The PDK used here is IHP SG13G2 with a modified .lib file: the timing, capacitance and power values were changed, while the .lef, .gds and wire RC files are unchanged. All results below are for the modified .lib, and differ from what the original PDK gives.

`config.mk`:
```
export PLATFORM = ihp-sg13g2
export DESIGN_NAME = ifetch_responder_flat
export DESIGN_NICKNAME = d
export VERILOG_FILES = /design/src/rtl/ifetch_responder_if.sv /design/src/rtl/ifetch_responder.sv /design/src/flat_wrapper.sv
export SDC_FILE = /design/constraint.sdc
export NUM_CORES = 1
export LEC_CHECK = 0
export ABC_CLOCK_PERIOD_IN_PS = 1230
export BUFFER_PORTS_ARGS = -buffer_cell sg13g2_buf_4
export CORE_MARGIN = 20
export CORE_UTILIZATION = 50
export DETAILED_ROUTE_END_ITERATION = 8
export HOLD_SLACK_MARGIN = 0.08
export LIB_FILES = /design/modified/sg13g2_stdcell_typ_1p20V_25C.lib
export PLACE_DENSITY = 0.75
export SYNTH_ARGS = -nofsm -noshare
export SYNTH_HDL_FRONTEND = slang
export SYNTH_SLANG_ARGS = --single-unit
```
`constraint.sdc`:
```
create_clock -name clk -period 1.23 [get_ports clk]
set_clock_uncertainty 0.2 [all_clocks]
set_input_delay 0 -clock clk [delete_from_list [all_inputs] [get_ports clk]]
set_output_delay 0 -clock clk [all_outputs]
set_load 0.05 [all_outputs]
```
`src/rtl/ifetch_responder_if.sv`:
```
// Fetch-side bundle: PC request handshake, instruction memory read port and
// decode-side response handshake.
interface ifetch_responder_if #(
  parameter int unsigned DEPTH_LOG2 = 12
);
  logic                  req_valid;
  logic                  req_ready;
  logic [31:0]           req_pc;
  logic                  flush;
  logic                  im_rd;
  logic [DEPTH_LOG2-1:0] im_addr;
  logic [31:0]           im_rdata;
  logic                  rsp_valid;
  logic                  rsp_ready;
  logic [31:0]           rsp_pc;
  logic [31:0]           rsp_instr;
  logic                  rsp_exc;

  modport slave (
    input  req_valid, req_pc, flush, im_rdata, rsp_ready,
    output req_ready, im_rd, im_addr, rsp_valid, rsp_pc, rsp_instr, rsp_exc
  );

  modport master (
    output req_valid, req_pc, flush, im_rdata, rsp_ready,
    input  req_ready, im_rd, im_addr, rsp_valid, rsp_pc, rsp_instr, rsp_exc
  );
endinterface

```
`src/rtl/ifetch_responder.sv`:
```
// Fetch responder: accepts PC fetches, reads instruction memory (1-cycle latency)
// and returns {pc, instr, exc} in order through a 2-entry response FIFO.
module ifetch_responder #(
  parameter logic [31:0] TEXT_BASE  = 32'h0000_3000,
  parameter int unsigned DEPTH_LOG2 = 12
) (
  input  logic                clk,
  input  logic                reset,
  ifetch_responder_if.slave   bus
);

  logic        inflight_q;
  logic        inflight_bad_q;
  logic [31:0] inflight_pc_q;

  logic [1:0][31:0] fifo_pc_q;
  logic [1:0][31:0] fifo_instr_q;
  logic [1:0]       fifo_exc_q;
  logic             wr_ptr_q;
  logic             rd_ptr_q;
  logic [1:0]       count_q;

  logic [1:0]  occ;
  logic        rsp_valid;
  logic        pop;
  logic        push;
  logic        req_ready;
  logic        accept;
  logic        below;
  logic        bad;
  logic        im_rd;
  logic [29:0] word_off;

  always_comb begin
    occ       = count_q + {1'b0, inflight_q};
    rsp_valid = (count_q != 2'd0);
    pop       = rsp_valid & bus.rsp_ready & ~bus.flush;
    push      = inflight_q & ~bus.flush;
    // Held low during reset so nothing is launched before release.
    req_ready = reset & ~bus.flush & ((occ < 2'd2) | (rsp_valid & bus.rsp_ready));
    accept    = bus.req_valid & req_ready;
    // TEXT_BASE is word aligned, so word-granular offset covers the range check.
    word_off  = bus.req_pc[31:2] - TEXT_BASE[31:2];
    below     = (bus.req_pc < TEXT_BASE);
    bad       = (bus.req_pc[1:0] != 2'b00) | below | (word_off[29:DEPTH_LOG2] != '0);
    im_rd     = accept & ~bad;
  end

  assign bus.req_ready = req_ready;
  assign bus.im_rd     = im_rd;
  assign bus.im_addr   = im_rd ? word_off[DEPTH_LOG2-1:0] : '0;
  assign bus.rsp_valid = rsp_valid;
  assign bus.rsp_pc    = fifo_pc_q[rd_ptr_q];
  assign bus.rsp_instr = fifo_instr_q[rd_ptr_q];
  assign bus.rsp_exc   = fifo_exc_q[rd_ptr_q];

  always_ff @(posedge clk or negedge reset) begin
    if (!reset) begin
      inflight_q     <= 1'b0;
      inflight_bad_q <= 1'b0;
      inflight_pc_q  <= '0;
      fifo_pc_q      <= '0;
      fifo_instr_q   <= '0;
      fifo_exc_q     <= '0;
      wr_ptr_q       <= 1'b0;
      rd_ptr_q       <= 1'b0;
      count_q        <= 2'd0;
    end else if (bus.flush) begin
      // Dropping inflight_q discards the memory word returning next cycle.
      inflight_q <= 1'b0;
      wr_ptr_q   <= 1'b0;
      rd_ptr_q   <= 1'b0;
      count_q    <= 2'd0;
    end else begin
      inflight_q <= accept;
      if (accept) begin
        inflight_pc_q  <= bus.req_pc;
        inflight_bad_q <= bad;
      end
      if (push) begin
        fifo_pc_q[wr_ptr_q]    <= inflight_pc_q;
        fifo_instr_q[wr_ptr_q] <= inflight_bad_q ? 32'h0 : bus.im_rdata;
        fifo_exc_q[wr_ptr_q]   <= inflight_bad_q;
        wr_ptr_q               <= ~wr_ptr_q;
      end
      if (pop) begin
        rd_ptr_q <= ~rd_ptr_q;
      end
      count_q <= count_q + {1'b0, push} - {1'b0, pop};
    end
  end

endmodule

```
`src/flat_wrapper.sv`:
```
// flat-port wrapper written by rule: the top's interface ports become plain ports
module ifetch_responder_flat 
#(
  parameter logic [31:0] TEXT_BASE  = 32'h0000_3000,
  parameter int unsigned DEPTH_LOG2 = 12
)
  (clk, reset, bus_req_valid, bus_req_pc, bus_flush, bus_im_rdata, bus_rsp_ready, bus_req_ready, bus_im_rd, bus_im_addr, bus_rsp_valid, bus_rsp_pc, bus_rsp_instr, bus_rsp_exc);
  ifetch_responder_if #(.DEPTH_LOG2(DEPTH_LOG2)) bus_i ();
  input  logic clk;
  input  logic reset;
  input wire logic [$bits(bus_i.req_valid)-1:0] bus_req_valid;
  input wire logic [$bits(bus_i.req_pc)-1:0] bus_req_pc;
  input wire logic [$bits(bus_i.flush)-1:0] bus_flush;
  input wire logic [$bits(bus_i.im_rdata)-1:0] bus_im_rdata;
  input wire logic [$bits(bus_i.rsp_ready)-1:0] bus_rsp_ready;
  output wire logic [$bits(bus_i.req_ready)-1:0] bus_req_ready;
  output wire logic [$bits(bus_i.im_rd)-1:0] bus_im_rd;
  output wire logic [$bits(bus_i.im_addr)-1:0] bus_im_addr;
  output wire logic [$bits(bus_i.rsp_valid)-1:0] bus_rsp_valid;
  output wire logic [$bits(bus_i.rsp_pc)-1:0] bus_rsp_pc;
  output wire logic [$bits(bus_i.rsp_instr)-1:0] bus_rsp_instr;
  output wire logic [$bits(bus_i.rsp_exc)-1:0] bus_rsp_exc;
  assign bus_i.req_valid = bus_req_valid;
  assign bus_i.req_pc = bus_req_pc;
  assign bus_i.flush = bus_flush;
  assign bus_i.im_rdata = bus_im_rdata;
  assign bus_i.rsp_ready = bus_rsp_ready;
  assign bus_req_ready = bus_i.req_ready;
  assign bus_im_rd = bus_i.im_rd;
  assign bus_im_addr = bus_i.im_addr;
  assign bus_rsp_valid = bus_i.rsp_valid;
  assign bus_rsp_pc = bus_i.rsp_pc;
  assign bus_rsp_instr = bus_i.rsp_instr;
  assign bus_rsp_exc = bus_i.rsp_exc;
  ifetch_responder #(.TEXT_BASE(TEXT_BASE), .DEPTH_LOG2(DEPTH_LOG2)) u_core (.clk(clk), .reset(reset), .bus(bus_i));
endmodule
```
`ihp-sg13g2_excerpts/config.mk`:
```
# Some lines of ihp-sg13g2/config.mk
# A value set with ?= is a default, which the design's own settings replace.
export DONT_USE_CELLS += \
sg13g2_lgcp_1 \
sg13g2_sighold \
sg13g2_slgcp_1 \
sg13g2_dfrbp_2
export IO_PLACER_V ?= Metal2
export IO_PLACER_H ?= Metal3
export MIN_ROUTING_LAYER    ?= Metal2
export MAX_ROUTING_LAYER    ?= Metal5
```
`ihp-sg13g2_excerpts/tech.lef`:
```
# Some lines of ihp-sg13g2/lef/sg13g2_tech.lef
LAYER Metal2
  TYPE ROUTING ;
  DIRECTION VERTICAL ;
  PITCH 0.48 ;
  WIDTH 0.20 ;
END Metal2
LAYER Metal3
  TYPE ROUTING ;
  DIRECTION HORIZONTAL ;
  PITCH 0.42 ;
  WIDTH 0.20 ;
END Metal3
LAYER Metal4
  TYPE ROUTING ;
  DIRECTION VERTICAL ;
  PITCH 0.48 ;
  WIDTH 0.20 ;
END Metal4
LAYER Metal5
  TYPE ROUTING ;
  DIRECTION HORIZONTAL ;
  PITCH 0.42 ;
  WIDTH 0.20 ;
END Metal5
# Some lines of ihp-sg13g2/lef/sg13g2_stdcell.lef
SITE CoreSite
  CLASS CORE ;
  SIZE 0.48 BY 3.78 ;
END CoreSite
```
`ihp-sg13g2_excerpts/setRC.tcl`:
```
# Some lines of ihp-sg13g2/setRC.tcl
# Resistance in kohm and capacitance in pF, per um of wire. Final timing uses extracted values instead.
set_layer_rc -layer Metal2 -resistance 2.53519E-03 -capacitance 1.69121E-04
set_layer_rc -layer Metal3 -resistance 1.54329E-03 -capacitance 1.82832E-04
set_layer_rc -layer Metal4 -resistance 6.31424E-04 -capacitance 1.66454E-04
set_layer_rc -layer Metal5 -resistance 6.84051E-04 -capacitance 8.57431E-05
set_wire_rc -signal -resistance 2.07259E-03 -capacitance 1.73072E-04
set_wire_rc -clock -resistance 2.48603E-03 -capacitance 1.44812E-04
```
`ihp-sg13g2_excerpts/modified/cells.lib`:
```
/* modified .lib: these are not the original PDK's values */
/* Excerpt of the modified library that the flow read. Cells: for some kinds of gate, the type with
   the most instances after synthesis of the first run. Some cells of the worst setup path after
   layout of the first run are included. Delay tables are given for some arcs of that path, cut to
   the rows and columns near its slews and loads. The other tables are samples, cut to their first
   index points. Other cells, attributes and tables are omitted. */
/* /design/modified/sg13g2_stdcell_typ_1p20V_25C.lib (modified) */
library (sg13g2_stdcell_typ_1p20V_25C) {
  delay_model : table_lookup;
  capacitive_load_unit (1,pf);
  leakage_power_unit : "1pW";
  time_unit : "1ns";
  voltage_unit : "1V";
  nom_voltage : 1.2;
  power_lut_template (POWER_7x7ds1) {
    variable_1 : input_transition_time;
    variable_2 : total_output_net_capacitance;
  }
  lu_table_template (TIMING_DELAY_7x7ds1) {
    variable_1 : input_net_transition;
    variable_2 : total_output_net_capacitance;
  }
  power_lut_template (passive_POWER_7x1ds1) {
    variable_1 : input_transition_time;
  }
  cell (sg13g2_a21oi_1) {
    area : 9.072;
    cell_leakage_power : 85.8578;
    pin (Y) {
      direction : "output";
      function : "!((A1*A2)+B1)";
      timing () {
        related_pin : "A1";
        timing_sense : negative_unate;
        timing_type : combinational;
        cell_rise (TIMING_DELAY_7x7ds1) {
          index_1 ("0.0186, 0.0966");
          index_2 ("0.001, 0.0234");
          values ( \
            "0.0422192, 0.160833", \
            "0.065383, 0.190046" \
          );
        }
      }
    }
    pin (A1) {
      direction : "input";
      capacitance : 0.00367698;
    }
    pin (A2) {
      direction : "input";
      capacitance : 0.00372038;
    }
    pin (B1) {
      direction : "input";
      capacitance : 0.00351151;
    }
  }
  cell (sg13g2_and2_1) {
    area : 9.072;
    cell_leakage_power : 97.7031;
    pin (X) {
      direction : "output";
      function : "(A*B)";
      timing () {
        related_pin : "A";
        timing_sense : positive_unate;
        timing_type : combinational;
        cell_rise (TIMING_DELAY_7x7ds1) {
          index_1 ("0.0186, 0.0966");
          index_2 ("0.001, 0.0234, 0.039");
          values ( \
            "0.0411044, 0.0837508, 0.110847", \
            "0.0610621, 0.104312, 0.131361" \
          );
        }
      }
    }
    pin (A) {
      direction : "input";
      capacitance : 0.00312735;
    }
    pin (B) {
      direction : "input";
      capacitance : 0.00311943;
    }
  }
  cell (sg13g2_buf_1) {
    area : 7.2576;
    cell_leakage_power : 81.6346;
    pin (X) {
      direction : "output";
      function : "A";
    }
    pin (A) {
      direction : "input";
      capacitance : 0.0026708;
    }
  }
  cell (sg13g2_buf_2) {
    area : 9.072;
    pin (X) {
      direction : "output";
      function : "A";
      timing () {
        related_pin : "A";
        timing_sense : positive_unate;
        timing_type : combinational;
        cell_fall (TIMING_DELAY_7x7ds1) {
          index_1 ("0.0186, 0.0966");
          index_2 ("0.001, 0.0468, 0.078");
          values ( \
            "0.039681, 0.0796692, 0.102509", \
            "0.0632637, 0.104097, 0.126992" \
          );
        }
      }
    }
    pin (A) {
      direction : "input";
      capacitance : 0.00309073;
    }
  }
  cell (sg13g2_buf_4) {
    area : 14.5152;
    pin (X) {
      direction : "output";
      function : "A";
      timing () {
        related_pin : "A";
        timing_sense : positive_unate;
        timing_type : combinational;
        cell_rise (TIMING_DELAY_7x7ds1) {
          index_1 ("0.0966, 0.174");
          index_2 ("0.001, 0.0936");
          values ( \
            "0.0731653, 0.12308", \
            "0.0923449, 0.143867" \
          );
        }
        cell_fall (TIMING_DELAY_7x7ds1) {
          index_1 ("0.0186, 0.0966");
          index_2 ("0.001, 0.0936");
          values ( \
            "0.040589, 0.0823199", \
            "0.0648993, 0.107286" \
          );
        }
      }
    }
    pin (A) {
      direction : "input";
      capacitance : 0.00436854;
    }
  }
  cell (sg13g2_dfrbpq_1) {
    area : 48.9888;
    cell_leakage_power : 612.619;
    pin (Q) {
      direction : "output";
      function : "IQ";
      timing () {
        related_pin : "CLK";
        timing_sense : non_unate;
        timing_type : rising_edge;
        cell_rise (TIMING_DELAY_7x7ds1) {
          index_1 ("0.0186, 0.0966");
          index_2 ("0.001, 0.0234");
          values ( \
            "0.12505, 0.177245", \
            "0.155106, 0.207762" \
          );
        }
      }
    }
    pin (CLK) {
      direction : "input";
      capacitance : 0.00326822;
      internal_power () {
        rise_power (passive_POWER_7x1ds1) {
          index_1 ("0.0186, 0.0966");
          values ( \
            "0.012041, 0.0116199" \
          );
        }
      }
    }
    pin (D) {
      direction : "input";
      capacitance : 0.00167515;
    }
    pin (RESET_B) {
      direction : "input";
      capacitance : 0.00600226;
    }
    ff (IQ,IQN) {
      clear : "RESET_B'";
      clocked_on : "CLK";
      next_state : "D";
    }
  }
  cell (sg13g2_dlygate4sd3_1) {
    area : 16.3296;
    pin (X) {
      direction : "output";
      function : "A";
      timing () {
        related_pin : "A";
        timing_sense : positive_unate;
        timing_type : combinational;
        cell_fall (TIMING_DELAY_7x7ds1) {
          index_1 ("0.0186, 0.0966");
          index_2 ("0.001, 0.0234, 0.039");
          values ( \
            "0.233305, 0.284084, 0.309742", \
            "0.261349, 0.312112, 0.337435" \
          );
        }
      }
    }
    pin (A) {
      direction : "input";
      capacitance : 0.00177206;
    }
  }
  cell (sg13g2_inv_1) {
    area : 5.4432;
    cell_leakage_power : 56.0728;
    pin (Y) {
      direction : "output";
      function : "!(A)";
      timing () {
        related_pin : "A";
        timing_sense : negative_unate;
        timing_type : combinational;
        cell_rise (TIMING_DELAY_7x7ds1) {
          index_1 ("0.0186, 0.0966, 0.174");
          index_2 ("0.001, 0.0234, 0.039");
          values ( \
            "0.0168631, 0.0696155, 0.105072", \
            "0.0326634, 0.104451, 0.14132", \
            "0.0405566, 0.132045, 0.173214" \
          );
        }
      }
    }
    pin (A) {
      direction : "input";
      capacitance : 0.00392841;
    }
  }
  cell (sg13g2_mux2_1) {
    area : 18.144;
    cell_leakage_power : 194.608;
    pin (X) {
      direction : "output";
      function : "(!S*A0)+(S*A1)";
      timing () {
        related_pin : "A0";
        timing_sense : positive_unate;
        timing_type : combinational;
        cell_rise (TIMING_DELAY_7x7ds1) {
          index_1 ("0.0186, 0.0966, 0.174");
          index_2 ("0.001, 0.0234, 0.039");
          values ( \
            "0.0552114, 0.104564, 0.135585", \
            "0.0800298, 0.129615, 0.160704", \
            "0.0969185, 0.147128, 0.178316" \
          );
        }
      }
      internal_power () {
        related_pin : "S";
        rise_power (POWER_7x7ds1) {
          index_1 ("0.0186, 0.0966, 0.174");
          index_2 ("0.001, 0.0234, 0.039");
          values ( \
            "0.0087137, 0.00907908, 0.00910548", \
            "0.00862601, 0.00897286, 0.00902892", \
            "0.00859606, 0.00887494, 0.00893408" \
          );
        }
      }
    }
    pin (A0) {
      direction : "input";
      capacitance : 0.00289177;
    }
    pin (A1) {
      direction : "input";
      capacitance : 0.00299999;
    }
    pin (S) {
      direction : "input";
      capacitance : 0.00525232;
    }
  }
  cell (sg13g2_nand2_1) {
    area : 7.2576;
    cell_leakage_power : 80.4331;
    pin (Y) {
      direction : "output";
      function : "!(A*B)";
    }
    pin (A) {
      direction : "input";
      capacitance : 0.00343426;
    }
    pin (B) {
      direction : "input";
      capacitance : 0.00354396;
    }
  }
  cell (sg13g2_nand3_1) {
    area : 9.072;
    pin (Y) {
      direction : "output";
      function : "!(A*B*C)";
      timing () {
        related_pin : "A";
        timing_sense : negative_unate;
        timing_type : combinational;
        cell_fall (TIMING_DELAY_7x7ds1) {
          index_1 ("0.0966, 0.174, 0.3294");
          index_2 ("0.001, 0.0234");
          values ( \
            "0.0548423, 0.171494", \
            "0.0676502, 0.19934", \
            "0.0854353, 0.245854" \
          );
        }
      }
    }
    pin (A) {
      direction : "input";
      capacitance : 0.00342693;
    }
    pin (B) {
      direction : "input";
      capacitance : 0.00358129;
    }
    pin (C) {
      direction : "input";
      capacitance : 0.00354521;
    }
  }
  cell (sg13g2_nor3_2) {
    area : 16.3296;
    cell_leakage_power : 183.853;
    pin (Y) {
      direction : "output";
      function : "!(A+B+C)";
      timing () {
        related_pin : "C";
        timing_sense : negative_unate;
        timing_type : combinational;
        cell_rise (TIMING_DELAY_7x7ds1) {
          index_1 ("0.0186, 0.0966");
          index_2 ("0.001, 0.0468");
          values ( \
            "0.0541685, 0.296625", \
            "0.0813471, 0.330922" \
          );
        }
      }
    }
    pin (A) {
      direction : "input";
      capacitance : 0.00760279;
    }
    pin (B) {
      direction : "input";
      capacitance : 0.00759238;
    }
    pin (C) {
      direction : "input";
      capacitance : 0.00735484;
    }
  }
  cell (sg13g2_nor4_1) {
    area : 10.8864;
    pin (Y) {
      direction : "output";
      function : "!(A+B+C+D)";
      timing () {
        related_pin : "A";
        timing_sense : negative_unate;
        timing_type : combinational;
        cell_rise (TIMING_DELAY_7x7ds1) {
          index_1 ("0.0186, 0.0966");
          index_2 ("0.001, 0.0234");
          values ( \
            "0.135568, 0.447644", \
            "0.165158, 0.478147" \
          );
        }
      }
    }
    pin (A) {
      direction : "input";
      capacitance : 0.00394251;
    }
    pin (B) {
      direction : "input";
      capacitance : 0.00396396;
    }
    pin (C) {
      direction : "input";
      capacitance : 0.00392348;
    }
    pin (D) {
      direction : "input";
      capacitance : 0.00373902;
    }
  }
  cell (sg13g2_o21ai_1) {
    area : 9.072;
    cell_leakage_power : 82.316;
    pin (Y) {
      direction : "output";
      function : "!((A1+A2)*B1)";
      timing () {
        related_pin : "A1";
        timing_sense : negative_unate;
        timing_type : combinational;
        cell_rise (TIMING_DELAY_7x7ds1) {
          index_1 ("0.0186, 0.0966, 0.174");
          index_2 ("0.001, 0.0234");
          values ( \
            "0.0427786, 0.143121", \
            "0.0610229, 0.16386", \
            "0.0728858, 0.18161" \
          );
        }
      }
      internal_power () {
        related_pin : "B1";
        rise_power (POWER_7x7ds1) {
          index_1 ("0.0186, 0.0966");
          index_2 ("0.001, 0.0234");
          values ( \
            "0.00208863, 0.002722", \
            "0.00189948, 0.00243091" \
          );
        }
      }
    }
    pin (A1) {
      direction : "input";
      capacitance : 0.00448416;
    }
    pin (A2) {
      direction : "input";
      capacitance : 0.004443;
    }
    pin (B1) {
      direction : "input";
      capacitance : 0.00426881;
    }
  }
  cell (sg13g2_or2_1) {
    area : 9.072;
    cell_leakage_power : 76.9797;
    pin (X) {
      direction : "output";
      function : "(A+B)";
      timing () {
        related_pin : "A";
        timing_sense : positive_unate;
        timing_type : combinational;
        cell_rise (TIMING_DELAY_7x7ds1) {
          index_1 ("0.0186, 0.0966, 0.174");
          index_2 ("0.001, 0.0234, 0.039");
          values ( \
            "0.038893, 0.0844153, 0.114384", \
            "0.064536, 0.110419, 0.140425", \
            "0.0810729, 0.127556, 0.157533" \
          );
        }
      }
    }
    pin (A) {
      direction : "input";
      capacitance : 0.00239469;
    }
    pin (B) {
      direction : "input";
      capacitance : 0.00222821;
    }
  }
  cell (sg13g2_xnor2_1) {
    area : 14.5152;
    cell_leakage_power : 148.023;
    pin (Y) {
      direction : "output";
      function : "!(A^B)";
      timing () {
        related_pin : "A";
        timing_sense : non_unate;
        timing_type : combinational;
        cell_rise (TIMING_DELAY_7x7ds1) {
          index_1 ("0.0186, 0.0966, 0.174");
          index_2 ("0.001, 0.0234");
          values ( \
            "0.0375333, 0.128626", \
            "0.0565371, 0.150822", \
            "0.0683426, 0.169993" \
          );
        }
      }
    }
    pin (A) {
      direction : "input";
      capacitance : 0.00713967;
    }
    pin (B) {
      direction : "input";
      capacitance : 0.00646215;
    }
  }
}
```
# results with the modified .lib
== Use of the excerpt's cells after synthesis of the first run ==
Cells by type
  dfrbpq_1: count 168, area 8230.1 sq um
  mux2_1: count 164, area 2975.6 sq um
  nand2_1: count 69, area 500.8 sq um
  o21ai_1: count 66, area 598.8 sq um
  buf_1: count 27, area 196.0 sq um
  buf_2: count 10, area 90.7 sq um
  inv_1: count 10, area 54.4 sq um
  nor3_2: count 8, area 130.6 sq um
  nor4_1: count 4, area 43.5 sq um
  xnor2_1: count 3, area 43.5 sq um
  a21oi_1: count 3, area 27.2 sq um
  and2_1: count 2, area 18.1 sq um
  nand3_1: count 2, area 18.1 sq um
  or2_1: count 2, area 18.1 sq um
  buf_4: count 1, area 14.5 sq um
  types not in the excerpt (12): count 65, area 704.0 sq um
  total: count 604, area 13664.2 sq um

== Worst setup path after layout of the first run, arc by arc ==
Loads are pin plus wire capacitance. Wire resistance can move a delay away from a plain table lookup.
Launch
  path kind: input to output
  arrival at the input port: 0.0000 ns
Arc by arc
  buf_4: pins A to X, edges fall to fall, wire delay to the input 0.0001 ns, input transition 0.0002 ns, fanout 1, load capacitance 0.0090 pF, cell delay 0.0384 ns
  dlygate4sd3_1: pins A to X, edges fall to fall, wire delay to the input 0.0002 ns, input transition 0.0138 ns, fanout 2, load capacitance 0.0159 pF, cell delay 0.2651 ns
  nor4_1: pins A to Y, edges fall to rise, wire delay to the input 0.0003 ns, input transition 0.0502 ns, fanout 1, load capacitance 0.0103 pF, cell delay 0.2778 ns
  nand3_1: pins A to Y, edges rise to fall, wire delay to the input 0.0002 ns, input transition 0.2628 ns, fanout 1, load capacitance 0.0072 pF, cell delay 0.1187 ns
  buf_2: pins A to X, edges fall to fall, wire delay to the input 0.0001 ns, input transition 0.0924 ns, fanout 2, load capacitance 0.0218 pF, cell delay 0.0803 ns
  buf_2: pins A to X, edges fall to fall, wire delay to the input 0.0007 ns, input transition 0.0304 ns, fanout 8, load capacitance 0.0606 pF, cell delay 0.0929 ns
  buf_2: pins A to X, edges fall to fall, wire delay to the input 0.0010 ns, input transition 0.0660 ns, fanout 6, load capacitance 0.0580 pF, cell delay 0.1022 ns
  nor3_2: pins C to Y, edges fall to rise, wire delay to the input 0.0006 ns, input transition 0.0635 ns, fanout 1, load capacitance 0.0123 pF, cell delay 0.1305 ns
  buf_4: pins A to X, edges rise to rise, wire delay to the input 0.0003 ns, input transition 0.1328 ns, fanout 1, load capacitance 0.0570 pF, cell delay 0.1120 ns
End of the path
  arrival time: 1.2224 ns
  required time: 1.0300 ns
  slack: -0.1924 ns

# results with the modified .lib
==> impl_results.rst, run 1 <==
.. list-table::
   :header-rows: 1

   * - Metric
     - Value
   * - Outcome
     - finished, violations left
   * - Violations in the final reports
     - hold timing, fanout limit, setup timing
   * - Required time at the worst-slack endpoint
     - 1.03 ns
   * - Setup slack after placement
     - -0.0430 ns
   * - Worst skew pair latency
     - about 0.24 ns
   * - CTS sink cnt
     - 168
   * - Synthesized flop and latch total
     - 168
   * - Fraction of final layout cells sized beyond drive strength 1
     - 0.212
   * - Maximum clock path buffer count
     - 3
   * - Non-Filler Instances
     - 1186
   * - GR Overflow Total
     - 0
   * - Placement Rows
     - 43
   * - Root buffer selected by CTS
     - sg13g2_buf_8
   * - Number of global-route vias before repair
     - 6654
   * - Sum of negative setup slack
     - -1.76 ns
   * - Dominant cell type by count on the critical path
     - sg13g2_buf_2
   * - Worst Hold Slack
     - -0.289 ns
   * - CTS tree
     - built
   * - Layout overhead on the synthesized area
     - 68.6%
   * - Share of the yosys chip area belonging to registers
     - 0.602
   * - Min Tclk post-route
     - 1.42 ns
   * - Crit Path Max Fanout
     - 8
   * - Core footprint
     - about 0.027 mm^2
   * - Number of nets in the layout
     - 1249
   * - Critical path launch point type
     - input port
   * - Max-slew violations
     - 0
   * - Standby leakage power
     - 420 nW
   * - Power density relative to cell area
     - between 900 and 1000 mW/mm^2
   * - I/O Pins
     - 149
   * - Routed wire per std cell
     - 32.5 um
   * - Maximum number of pins on one net before global-route repair
     - 17
   * - Endpoints failing setup
     - 19
   * - Number of well taps
     - 0
   * - Unique masters post-synth
     - 27
   * - Area of the multi-input gates
     - 0.00497 mm^2
   * - Slew Limit Headroom
     - 0.848
   * - Antenna diode count
     - 0
   * - DRC violation count after routing
     - 0
   * - Number of port buffers
     - about 150
   * - Global-route usage over all layers
     - 0.101
   * - Post-Syn Instances
     - 604
   * - Drt initial violations
     - 438
   * - Number of buffers inserted during clock tree synthesis
     - 49
   * - Max Freq
     - 0.703 GHz
   * - Max-fanout violation count
     - 1
   * - Initial antenna violation count
     - 0
   * - Die Y-Extent
     - ~210 um
   * - Layout fillers
     - 689
   * - First-pass detailed-route iteration total
     - 5
   * - Number of H-tree levels
     - 5
   * - Routed WL
     - 38500 um
   * - Arrival time of data at the critical path endpoint
     - approximately 1.2 ns
   * - Width of the die
     - 205 um
   * - Synthesized area
     - 0.0137 mm^2
   * - Final cycle utilization of the critical path
     - 1.16
   * - Sequential cell area
     - 0.00823 mm^2
   * - Initial core utilization
     - 0.509
   * - Element type at the critical path end
     - primary output
   * - Number of violations of the max-capacitance limit
     - 0
   * - Total die area
     - 0.0422 mm^2
   * - Class of the most critical hold timing path
     - input port to asynchronous set/reset pin
   * - Slew at the pin closest to its max-slew limit
     - 0.381 ns
   * - Last weighted congestion value of the routability-driven placer
     - between 0.5 and 0.6
   * - Yosys warnings
     - 1
   * - PnR worst setup slack
     - -0.192 ns
   * - Unrepaired setup endpoints after global routing
     - yes
   * - Antenna Nets Post-Route
     - 0
   * - Worst path max stage delay
     - 0.28 ns
   * - Maximum vdd drop
     - between 15 and 20 mV
   * - Cells after DPL
     - between 800 and 900
   * - Final hold violation count
     - 2
   * - Clock slew seen by the registers of the worst setup and hold paths
     - 0.02 ns
   * - Post-DP HPWL
     - 20100 um
   * - Via count
     - 7180
   * - Synth Net Count
     - 673
   * - Family with the most delay on the worst path
     - buffers and inverters
   * - CP max stage cell
     - sg13g2_nor4_1
   * - Global-route wire length before repair
     - between 40000 and 50000 um
   * - Avg Vias per Cell
     - 6.05
   * - Average instance area after synthesis
     - 22.6 um^2
   * - Worst Setup Path Type
     - input port to primary output
   * - Critical path buffer and inverter count
     - 6
   * - Critical path cell sequence
     - buf_4, dlygate4sd3_1, nor4_1, nand3_1, buf_2, buf_2, buf_2, nor3_2, buf_4
[final cells by class]
| cell class | instances | area share |
|---|---|---|
| clock buffer | 57 | 0.0684 |
| inverter | 10 | 0.00236 |
| multi-input combinational | 382 | 0.216 |
| sequential | 168 | 0.357 |
| timing repair buffer | 569 | 0.356 |
[repair_timing]
| item | 4_1_cts | 5_1_grt |
|---|---|---|
| hold buffers | 174 | 142 |
| pin swaps | 5 | 7 |
| endpoints found under the setup margin | 13 | 17 |
| gates resized for setup | 7 | 4 |
| hold endpoints to repair | 277 | 119 |
| setup buffers | 6 | 6 |
[flip-flops by register name, summed over array words and instances, names as in the netlist]
name                   flops
u_core.inflight_q          1
u_core.rd_ptr_q            1
u_core.count_q             2
u_core.fifo_exc_q          2
u_core.fifo_instr_q       64
u_core.fifo_pc_q          64
u_core.inflight_bad_q      1
u_core.inflight_pc_q      32
u_core.wr_ptr_q            1
[cells in the final DEF (no fill, tap or decap), types with 17 or more instances in the layout]
cell type / synthesis / routed
sg13g2_dlygate4sd3_1: 0 / 315
sg13g2_dfrbpq_1: 168 / 166
sg13g2_mux2_1: 164 / 164
sg13g2_buf_4: 1 / 152
sg13g2_buf_1: 27 / 81
sg13g2_nand2_1: 69 / 68
sg13g2_o21ai_1: 66 / 66
sg13g2_nand2b_1: 36 / 36
sg13g2_buf_8: 6 / 36
sg13g2_buf_2: 10 / 25
sg13g2_buf_16: 0 / 17
[metrics by stage]
step	hold slack (ns)	instance area [um^2]	utilization	power, W
after floorplan	-0.147	13700	-	0.0113
after global placement	-0.0641	16200	0.602	0.0124
after detailed placement	-0.0646	16200	0.602	0.0125
after CTS	-0.319	20700	0.770	0.0196
after global routing	-0.313	23000	0.859	0.0213
final	-0.289	23000	0.859	0.0208
[path summary, 6_finish.rpt]
path	to	cells past startpoint	startpoint	slack [ns]
worst min register to register	u_core.fifo_pc_q[53]	1	u_core.inflight_pc_q[21]	0.07
max in group asynchronous	u_core.fifo_instr_q[11]	7	reset	0.06
worst max register to register	u_core.inflight_pc_q[12]	7	u_core.inflight_q	-0.02
worst min-delay path	u_core.fifo_pc_q[42]	1	reset	-0.29
worst max-delay path	bus_im_addr[5]	9	bus_req_pc[15]	-0.19
min in group clk	u_core.fifo_pc_q[53]	1	u_core.inflight_pc_q[21]	0.07
[Yosys cell counts]
cell type / instances / area share
sg13g2_or2_1: 2 / 0.0013
sg13g2_dfrbpq_1: 168 / 0.60
sg13g2_nand2_1: 69 / 0.037
sg13g2_buf_8: 6 / 0.010
sg13g2_nand3_1: 2 / 0.0013
sg13g2_nor2b_1: 3 / 0.0020
sg13g2_and2_1: 2 / 0.0013
sg13g2_nor2_2: 1 / 0.00080
sg13g2_nor4_1: 4 / 0.0032
sg13g2_o21ai_1: 66 / 0.044
sg13g2_xnor2_1: 3 / 0.0032
sg13g2_xor2_1: 2 / 0.0021
sg13g2_mux2_2: 1 / 0.0015
sg13g2_nor3_1: 7 / 0.0046
sg13g2_or4_1: 1 / 0.0011
sg13g2_nor2_1: 5 / 0.0027
sg13g2_nand2b_1: 36 / 0.024
sg13g2_inv_1: 10 / 0.0040
sg13g2_buf_4: 1 / 0.0011
sg13g2_buf_1: 27 / 0.014
sg13g2_buf_2: 10 / 0.0066
sg13g2_a21oi_1: 3 / 0.0020
sg13g2_and2_2: 1 / 0.00080
sg13g2_nand2_2: 1 / 0.00080
sg13g2_mux2_1: 164 / 0.22
sg13g2_nor3_2: 8 / 0.0096
sg13g2_nor2b_2: 1 / 0.00093
[worst register-to-register path: cells and delay by family (launching register included)]
family        cells  stage delay, ns
buf+inv           3            0.41
mux               2            0.25
simple gates      2            0.15
flops             1            0.14
[metal layers]
metal / vias up / share of wire / GRT usage / wire length [um]
Metal5: - / 0 / 0 / 0
Metal4: 0 / 0.031 / 0.00160 / 1210
Metal2: 3545 / 0.58 / 0.266 / 22300
Metal1: 3397 / - / - / -
Metal3: 238 / 0.39 / 0.148 / 15000
[cell families (layout without fill, tap and decap cells)]
kind of cell,Yosys count,after routing,synth area share
and+or+nand+nor,143,143,0.0910
DFF,168,168,0.602
AOI/OAI and AO/OA,69,69,0.0458
xor gates and xnor gates,5,5,0.00531
muxes,165,165,0.219
buffers and inverters,54,636,0.0364
[power breakdown]
part / internal, W / switching (W) / total [W]
sequential: 0.00935 / 0.000306 / 0.00965
clock: 0.00449 / 0.00213 / 0.00662
combinational: 0.00266 / 0.00183 / 0.00450
total: 0.0165 / 0.00427 / 0.0208
Power figures use the tool's default switching activity.
==> inputs of run 2 (changes only) <==
--- a/config.mk
+++ b/config.mk
@@ -7,6 +7,7 @@
 export LEC_CHECK = 0
 export ABC_CLOCK_PERIOD_IN_PS = 1230
 export BUFFER_PORTS_ARGS = -buffer_cell sg13g2_buf_4
+export CORE_ASPECT_RATIO = 0.8
 export CORE_MARGIN = 20
 export CORE_UTILIZATION = 50
 export DETAILED_ROUTE_END_ITERATION = 8
# results with the modified .lib
==> run 2 against run 1 <==
Net effect:
- maximum frequency grew 11%
- critical endpoint unchanged
- wire length shrank 0.59%
- largest power group unchanged
- sequential share of layout area shrank 0.29 points
- sequential power is essentially flat
- the flow still finishes with violations (hold timing, fanout limit, setup timing)
- total power is essentially flat
==> impl_results.rst, run 2 (synthesis results as in run 1) <==
.. list-table::
   :header-rows: 1

   * - Metric
     - Value
   * - Placement Rows
     - 38 (was 43)
   * - Number of H-tree levels
     - 5 (unchanged)
   * - Power density relative to cell area
     - 895 mW/mm^2 (was 901 mW/mm^2)
   * - Critical path cell sequence
     - nor2b_1, mux2_2, or4_1, buf_8, buf_16, nor3_2, buf_4 (was buf_4, dlygate4sd3_1, nor4_1, nand3_1, buf_2, buf_2, buf_2, nor3_2, buf_4)
   * - Maximum clock path buffer count
     - 3 (unchanged)
   * - Max-slew violations
     - 0 (unchanged)
   * - Via count
     - 7055 (was 7180)
   * - Routed WL
     - 38300 um (was 38500 um)
   * - Element type at the critical path end
     - primary output (unchanged)
   * - Max Freq
     - 0.780 GHz (was 0.703 GHz)
   * - CTS tree
     - built (unchanged)
   * - Final cycle utilization of the critical path
     - 1.04 (was 1.16)
   * - Worst path max stage delay
     - 0.15 ns (was 0.28 ns)
   * - Antenna diode count
     - 0 (unchanged)
   * - CTS sink cnt
     - 168 (unchanged)
   * - Top flop regs
     - u_core.fifo_instr_q x64, u_core.fifo_pc_q x64, u_core.inflight_pc_q x32 (unchanged)
   * - Global-route usage over all layers
     - 0.0995 (was 0.101)
   * - Total die area
     - 0.0422 mm^2 (about the same)
   * - Post-DP HPWL
     - 20500 um (was 20100 um)
   * - Maximum number of pins on one net before global-route repair
     - 17 (unchanged)
   * - Number of violations of the max-capacitance limit
     - 0 (unchanged)
   * - Number of global-route vias before repair
     - 6626 (was 6654)
   * - Number of well taps
     - 0 (unchanged)
   * - Final hold violation count
     - 2 (unchanged)
   * - PnR worst setup slack
     - -0.0515 ns (was -0.192 ns)
   * - Pwr Total
     - 0.0208 W (about the same)
   * - Width of the die
     - 225 um (was 205 um)
   * - I/O Pins
     - 149 (unchanged)
   * - Layout fillers
     - 701 (was 689)
   * - Avg Vias per Cell
     - 5.92 (was 6.05)
   * - Highest-count cells in the layout ignoring fill and taps
     - sg13g2_dlygate4sd3_1 (321), sg13g2_dfrbpq_1 (166), sg13g2_mux2_1 (164) (was sg13g2_dlygate4sd3_1 (315), sg13g2_dfrbpq_1 (166), sg13g2_mux2_1 (164))
   * - Drt initial violations
     - 397 (was 438)
   * - Unrepaired setup endpoints after global routing
     - yes (unchanged)
   * - Routed wire per std cell
     - 32.2 um (was 32.5 um)
   * - Standby leakage power
     - 400 nW (was 420 nW)
   * - Min Tclk post-route
     - 1.28 ns (was 1.42 ns)
   * - Root buffer selected by CTS
     - sg13g2_buf_8 (unchanged)
   * - Arrival time of data at the critical path endpoint
     - 1.08 ns (was 1.22 ns)
   * - Worst skew pair latency
     - 0.24 ns (about the same)
   * - Layout overhead on the synthesized area
     - 70.0% (was 68.6%)
   * - Violations in the final reports
     - hold timing, fanout limit, setup timing (unchanged)
   * - Required time at the worst-slack endpoint
     - 1.03 ns (about the same)
   * - Leading cell type in the layout, fill and taps excluded
     - sg13g2_dlygate4sd3_1 (unchanged)
   * - Non-Filler Instances
     - 1191 (was 1186)
   * - Cells after DPL
     - 802 (unchanged)
   * - Endpoints failing setup
     - 14 (was 19)
   * - CP max stage cell
     - sg13g2_dfrbpq_1 (was sg13g2_nor4_1)
   * - Die Y-Extent
     - 188 um (was 205 um)
   * - Worst Setup Path Type
     - flop to primary output (was input port to primary output)
   * - DRC violation count after routing
     - 0 (unchanged)
   * - Critical path launch point type
     - flop (was input port)
   * - Last weighted congestion value of the routability-driven placer
     - 0.537 (was 0.565)
   * - Core footprint
     - 0.0265 mm^2 (was 0.0268 mm^2)
   * - Sum of negative setup slack
     - -0.359 ns (was -1.76 ns)
   * - Launch point of the worst reg-to-reg path
     - u_core.count_q[1] (was u_core.inflight_q)
   * - Crit Path Max Fanout
     - 7 (was 8)
   * - GR Overflow Total
     - 0 (unchanged)
   * - First-pass detailed-route iteration total
     - 4 (was 5)
   * - Slew Limit Headroom
     - 0.895 (was 0.848)
   * - Number of buffers inserted during clock tree synthesis
     - 49 (unchanged)
   * - Antenna Nets Post-Route
     - 0 (unchanged)
   * - Outcome
     - finished, violations left (unchanged)
   * - Initial core utilization
     - 0.516 (was 0.509)
   * - Number of nets in the layout
     - 1254 (was 1249)
   * - Start point of the critical path
     - u_core.count_q[1] (was bus_req_pc[15])
   * - Maximum vdd drop
     - 20.2 mV (was 18.3 mV)
   * - Slew at the pin closest to its max-slew limit
     - 0.263 ns (was 0.381 ns)
   * - Fraction of final layout cells sized beyond drive strength 1
     - 0.218 (was 0.212)
   * - Class of the most critical hold timing path
     - input port to asynchronous set/reset pin (unchanged)
   * - Clock slew seen by the registers of the worst setup and hold paths
     - 0.02 ns (about the same)
   * - Max-fanout violation count
     - 1 (unchanged)
   * - Initial antenna violation count
     - 0 (unchanged)
   * - Global-route wire length before repair
     - 48800 um (was 48600 um)
   * - Worst Hold Slack
     - -0.293 ns (was -0.289 ns)
   * - Number of port buffers
     - 148 (unchanged)
run 2: final cells by class:
class / instances / area [um^2] / area share
clock buffer: 57 / 1580 / 0.0679
timing repair buffer: 574 / 8390 / 0.361
multi-input combinational: 382 / 4970 / 0.214
inverter: 10 / 54.4 / 0.00234
sequential: 168 / 8230 / 0.354
run 2: through the flow:
step | util | instance area (um^2) | setup slack (ns)
after CTS | 0.782 | 20700 | -0.0200
after global routing | 0.877 | 23200 | -0.0980
after detailed placement | 0.611 | 16200 | 0.0877
after global placement | 0.611 | 16200 | 0.0746
after floorplan | - | 13700 | -0.147
final | 0.877 | 23200 | -0.0515
run 2: final timing paths:
path | slack, ns | to | depth (start not counted)
max in group asynchronous | 0.23 | u_core.fifo_instr_q[22] | 6
min in group clk | 0.01 | u_core.inflight_pc_q[23] | 6
worst max register to register | 0 | u_core.inflight_pc_q[6] | 8
worst max-delay path | -0.05 | bus_im_addr[5] | 7
worst min-delay path | -0.29 | u_core.fifo_instr_q[2] | 1
worst min register to register | 0.06 | u_core.inflight_pc_q[2] | 1
run 2: routing by layer:
metal	GRT usage	vias to the layer above	share of wire	routed length [um]
Metal4	0.00607	0	0.052	2000
Metal2	0.272	3438	0.58	22400
Metal1	-	3394	-	-
Metal3	0.136	223	0.36	14000
Metal5	0	-	0	0
run 2: report_power, final:
group	internal (W)	switching [W]	total, W
sequential	0.00935	0.000281	0.00963
clock	0.00449	0.00211	0.00661
combinational	0.00272	0.00183	0.00455
run 2: what timing repair did:
item / in CTS / in global routing
endpoints found under the hold margin: 240 / 114
setup buffers: 6 / 5
pin swaps: 11 / 6
setup endpoints to repair: 13 / 30
gates cloned: 0 / 0
hold buffers: 174 / 148
gates resized for setup: 9 / 15
run 2: worst max-delay path: cells and delay by family, from the launching register on:
family                 cells  cell delay, ns
and+or+nand+nor            3            0.37
buffers and inverters      3            0.22
DFF                        1            0.15
muxes                      1            0.10
==> inputs of run 3 (changes only) <==
--- a/config.mk
+++ b/config.mk
@@ -14,6 +14,7 @@
 export HOLD_SLACK_MARGIN = 0.08
 export LIB_FILES = /design/modified/sg13g2_stdcell_typ_1p20V_25C.lib
 export PLACE_DENSITY = 0.75
+export SETUP_SLACK_MARGIN = 0.5
 export SYNTH_ARGS = -nofsm -noshare
 export SYNTH_HDL_FRONTEND = slang
 export SYNTH_SLANG_ARGS = --single-unit
# results with the modified .lib
==> run 3 against run 2 <==
Net effect:
- the run still ends with hold timing, fanout limit, setup timing unresolved
- clock-buffer cell count unchanged
- combinational power down 30%
- total power down 6.5%
- via count down 14%
- worst hold slack worse by 0.015 ns
- sequential share of layout area up 2.2 points
- register-to-register slack better by 0.13 ns
- setup slack better by 0.027 ns
- clock power down 1%
- global-route usage down 0.78 points
- maximum frequency up 2.2%
==> impl_results.rst, run 3 (synthesis results as in run 1) <==
.. list-table::
   :header-rows: 1

   * - Metric
     - Value
   * - CTS tree
     - built (unchanged)
   * - Worst Setup Path Type
     - flop to primary output (unchanged)
   * - Max Freq
     - 0.797 GHz (was 0.780 GHz)
   * - Violations in the final reports
     - hold timing, fanout limit, setup timing (unchanged)
   * - Min Tclk post-route
     - 1.25 ns (was 1.28 ns)
   * - Maximum clock path buffer count
     - 3 (unchanged)
   * - Number of buffers inserted during clock tree synthesis
     - 49 (unchanged)
   * - Root buffer selected by CTS
     - sg13g2_buf_8 (unchanged)
   * - Top flop regs
     - u_core.fifo_instr_q x64, u_core.fifo_pc_q x64, u_core.inflight_pc_q x32 (unchanged)
   * - Global routing Metal2 resource utilization
     - 0.228 (was 0.272)
   * - Initial core utilization
     - 0.516 (unchanged)
   * - Hold Path Origin
     - bus_req_pc[16]
   * - CTS sink cnt
     - 168 (unchanged)
   * - Max-fanout violation count
     - 1 (unchanged)
   * - Antenna Nets Post-Route
     - 0 (unchanged)
   * - Total die area
     - 0.0422 mm^2 (unchanged)
   * - Worst path max stage delay
     - 0.14 ns (was 0.15 ns)
   * - Maximum number of pins on one net before global-route repair
     - 17 (unchanged)
   * - Worst Reg2Reg Path Length in Cells
     - 11 (was 8)
   * - Post-DP HPWL
     - 20500 um (about the same)
   * - Number of port buffers
     - 148 (unchanged)
   * - Last weighted congestion value of the routability-driven placer
     - 0.549 (was 0.537)
   * - Critical path cell sequence
     - and2_2, mux2_2, or4_1, buf_4, buf_16, nor3_2, buf_4 (was nor2b_1, mux2_2, or4_1, buf_8, buf_16, nor3_2, buf_4)
   * - Post-route design area
     - 0.0219 mm^2 (was 0.0232 mm^2)
   * - Maximum vdd drop
     - 10.5 mV (was 20.2 mV)
   * - Worst Hold Slack
     - -0.308 ns (was -0.293 ns)
   * - Clock slew seen by the registers of the worst setup and hold paths
     - 0.02 ns (about the same)
   * - Power density relative to cell area
     - 889 mW/mm^2 (was 895 mW/mm^2)
   * - Post-Place Cell Area
     - 0.0162 mm^2 (about the same)
   * - Worst-case register-to-register setup slack
     - 0.13 ns (was 0 ns)
   * - CP max stage cell
     - sg13g2_dfrbpq_2 (was sg13g2_dfrbpq_1)
   * - Outcome
     - finished, violations left (unchanged)
   * - Worst flop-to-flop path endpoint
     - u_core.fifo_pc_q[50] (was u_core.inflight_pc_q[6])
   * - Element type at the critical path end
     - primary output (unchanged)
   * - Width of the die
     - 225 um (unchanged)
   * - Core footprint
     - 0.0265 mm^2 (unchanged)
   * - Family with the most delay on the worst path
     - simple AND/OR/NAND/NOR gates (unchanged)
   * - First-pass detailed-route iteration total
     - 4 (unchanged)
   * - Most utilized layer in the global route result
     - Metal2 (unchanged)
   * - PnR worst setup slack
     - -0.0241 ns (was -0.0515 ns)
   * - Number of violations of the max-capacitance limit
     - 0 (unchanged)
   * - Final hold violation count
     - 91 (was 2)
   * - Leading cell type in the layout, fill and taps excluded
     - sg13g2_dfrbpq_1 (was sg13g2_dlygate4sd3_1)
   * - I/O Pins
     - 149 (unchanged)
   * - GR Overflow Total
     - 0 (unchanged)
   * - Launch point of the worst reg-to-reg path
     - u_core.inflight_q (was u_core.count_q[1])
   * - Die Y-Extent
     - 188 um (unchanged)
   * - Critical path buffer and inverter count
     - 3 (unchanged)
   * - Routed wire per std cell
     - 32.6 um (was 32.2 um)
   * - Number of nets in the layout
     - 1065 (was 1254)
   * - Drt initial violations
     - 294 (was 397)
   * - Endpoint, Worst Hold
     - u_core.inflight_pc_q[16]
   * - Global-route usage over all layers
     - 0.0917 (was 0.0995)
   * - Layout overhead on the synthesized area
     - 60.0% (was 70.0%)
   * - Unrepaired setup endpoints after global routing
     - yes (unchanged)
   * - Avg Vias per Cell
     - 6.07 (was 5.92)
   * - Worst skew pair latency
     - 0.25 ns (was 0.24 ns)
   * - Max-slew violations
     - 0 (unchanged)
   * - Class of the most critical hold timing path
     - input port to flop (was input port to asynchronous set/reset pin)
   * - Pwr Total
     - 0.0194 W (was 0.0208 W)
   * - Endpoints failing setup
     - 2 (was 14)
   * - Fraction of final layout cells sized beyond drive strength 1
     - 0.392 (was 0.218)
   * - Number of well taps
     - 0 (unchanged)
   * - Arrival time of data at the critical path endpoint
     - 1.05 ns (was 1.08 ns)
   * - Required time at the worst-slack endpoint
     - 1.03 ns (about the same)
   * - Dominant cell type by count on the critical path
     - sg13g2_buf_4
   * - Layout fillers
     - 748 (was 701)
   * - Standby leakage power
     - 435 nW (was 400 nW)
   * - Placement Rows
     - 38 (unchanged)
   * - Crit Path Max Fanout
     - 8 (was 7)
   * - Global-route wire length before repair
     - 45200 um (was 48800 um)
   * - Via count
     - 6086 (was 7055)
   * - Highest-count cells in the layout ignoring fill and taps
     - sg13g2_dfrbpq_1 (166), sg13g2_buf_4 (155), sg13g2_mux2_1 (151) (was sg13g2_dlygate4sd3_1 (321), sg13g2_dfrbpq_1 (166), sg13g2_mux2_1 (164))
   * - Routed WL
     - 32700 um (was 38300 um)
   * - Slew Limit Headroom
     - 0.886 (was 0.895)
   * - Metal3 routing resource usage after global routing
     - 0.148 (was 0.136)
   * - Antenna diode count
     - 0 (unchanged)
   * - Critical path launch point type
     - flop (unchanged)
   * - Final cycle utilization of the critical path
     - 1.02 (was 1.04)
   * - Sum of negative setup slack
     - -0.0259 ns (was -0.359 ns)
   * - Number of global-route vias before repair
     - 6283 (was 6626)
   * - Slew at the pin closest to its max-slew limit
     - 0.287 ns (was 0.263 ns)
   * - DRC violation count after routing
     - 0 (unchanged)
   * - Initial antenna violation count
     - 0 (unchanged)
   * - Number of H-tree levels
     - 5 (unchanged)
   * - Global Route Metal4 Usage
     - 0 (was 0.00607)
   * - Number of cells on the worst hold path
     - 2
run 3: cell types whose count changed in the layout (fill, tap and decap cells not counted), moves of 18 or more:
cell                  delta
sg13g2_dlygate4sd3_1   -217
sg13g2_nand2_1          -55
sg13g2_nand2_2          +55
sg13g2_buf_16           +38
sg13g2_buf_1            -32
sg13g2_buf_8            +18
run 3: worst max path at each step:
stage                       from         endpoint  slack [ns]  cells past startpoint
2_1_floorplan  u_core.inflight_q  bus_im_addr[10]        0.06                      7
3_3_place_gp   u_core.inflight_q   bus_im_addr[0]        0.12                      6
3_5_place_dp      bus_req_pc[31]   bus_im_addr[1]        0.09                      7
4_1_cts        u_core.inflight_q   bus_im_addr[1]       -0.02                      6
5_1_grt        u_core.count_q[1]   bus_im_addr[3]       -0.07                      7
6_report       u_core.count_q[0]   bus_im_addr[3]       -0.02                      7
run 3: where the power goes:
group / switching, W / total [W] / internal, W
Sequential: 0.000397 / 0.00975 / 0.00935
Combinational: 0.00153 / 0.00317 / 0.00164
Clock: 0.00203 / 0.00652 / 0.00449
run 3: stage by stage:
step | util | setup slack, ns | instances
after floorplan | - | 0.0620 | 604
after global placement | 0.611 | 0.125 | 798
after detailed placement | 0.611 | 0.0913 | 798
after CTS | 0.756 | -0.0242 | 971
after global routing | 0.826 | -0.0744 | 1002
final | 0.826 | -0.0241 | 1002
run 3: area by class of cell:
type / instances / area, um^2 / share of cell area
Timing Repair Buffer: 385 / 6770 / 0.310
Clock buffer: 57 / 1580 / 0.0721
Sequential cell: 168 / 8230 / 0.377
Inverter: 10 / 54.4 / 0.00249
Multi-Input combinational cell: 382 / 5220 / 0.239
run 3: metal layers:
layer,part of all wire,routed length [um],vias up
Metal1,-,-,3028
Metal2,0.56,18300,2943
Metal3,0.42,13800,113
Metal4,0.019,613,2
Metal5,0.00018,6,-
run 3: timing repair:
item	CTS	global route
setup endpoints to repair	267	330
pin swaps	16	61
endpoints found under the hold margin	272	224
resized for setup	100	166
setup buffers	19	22
hold buffers	97	9
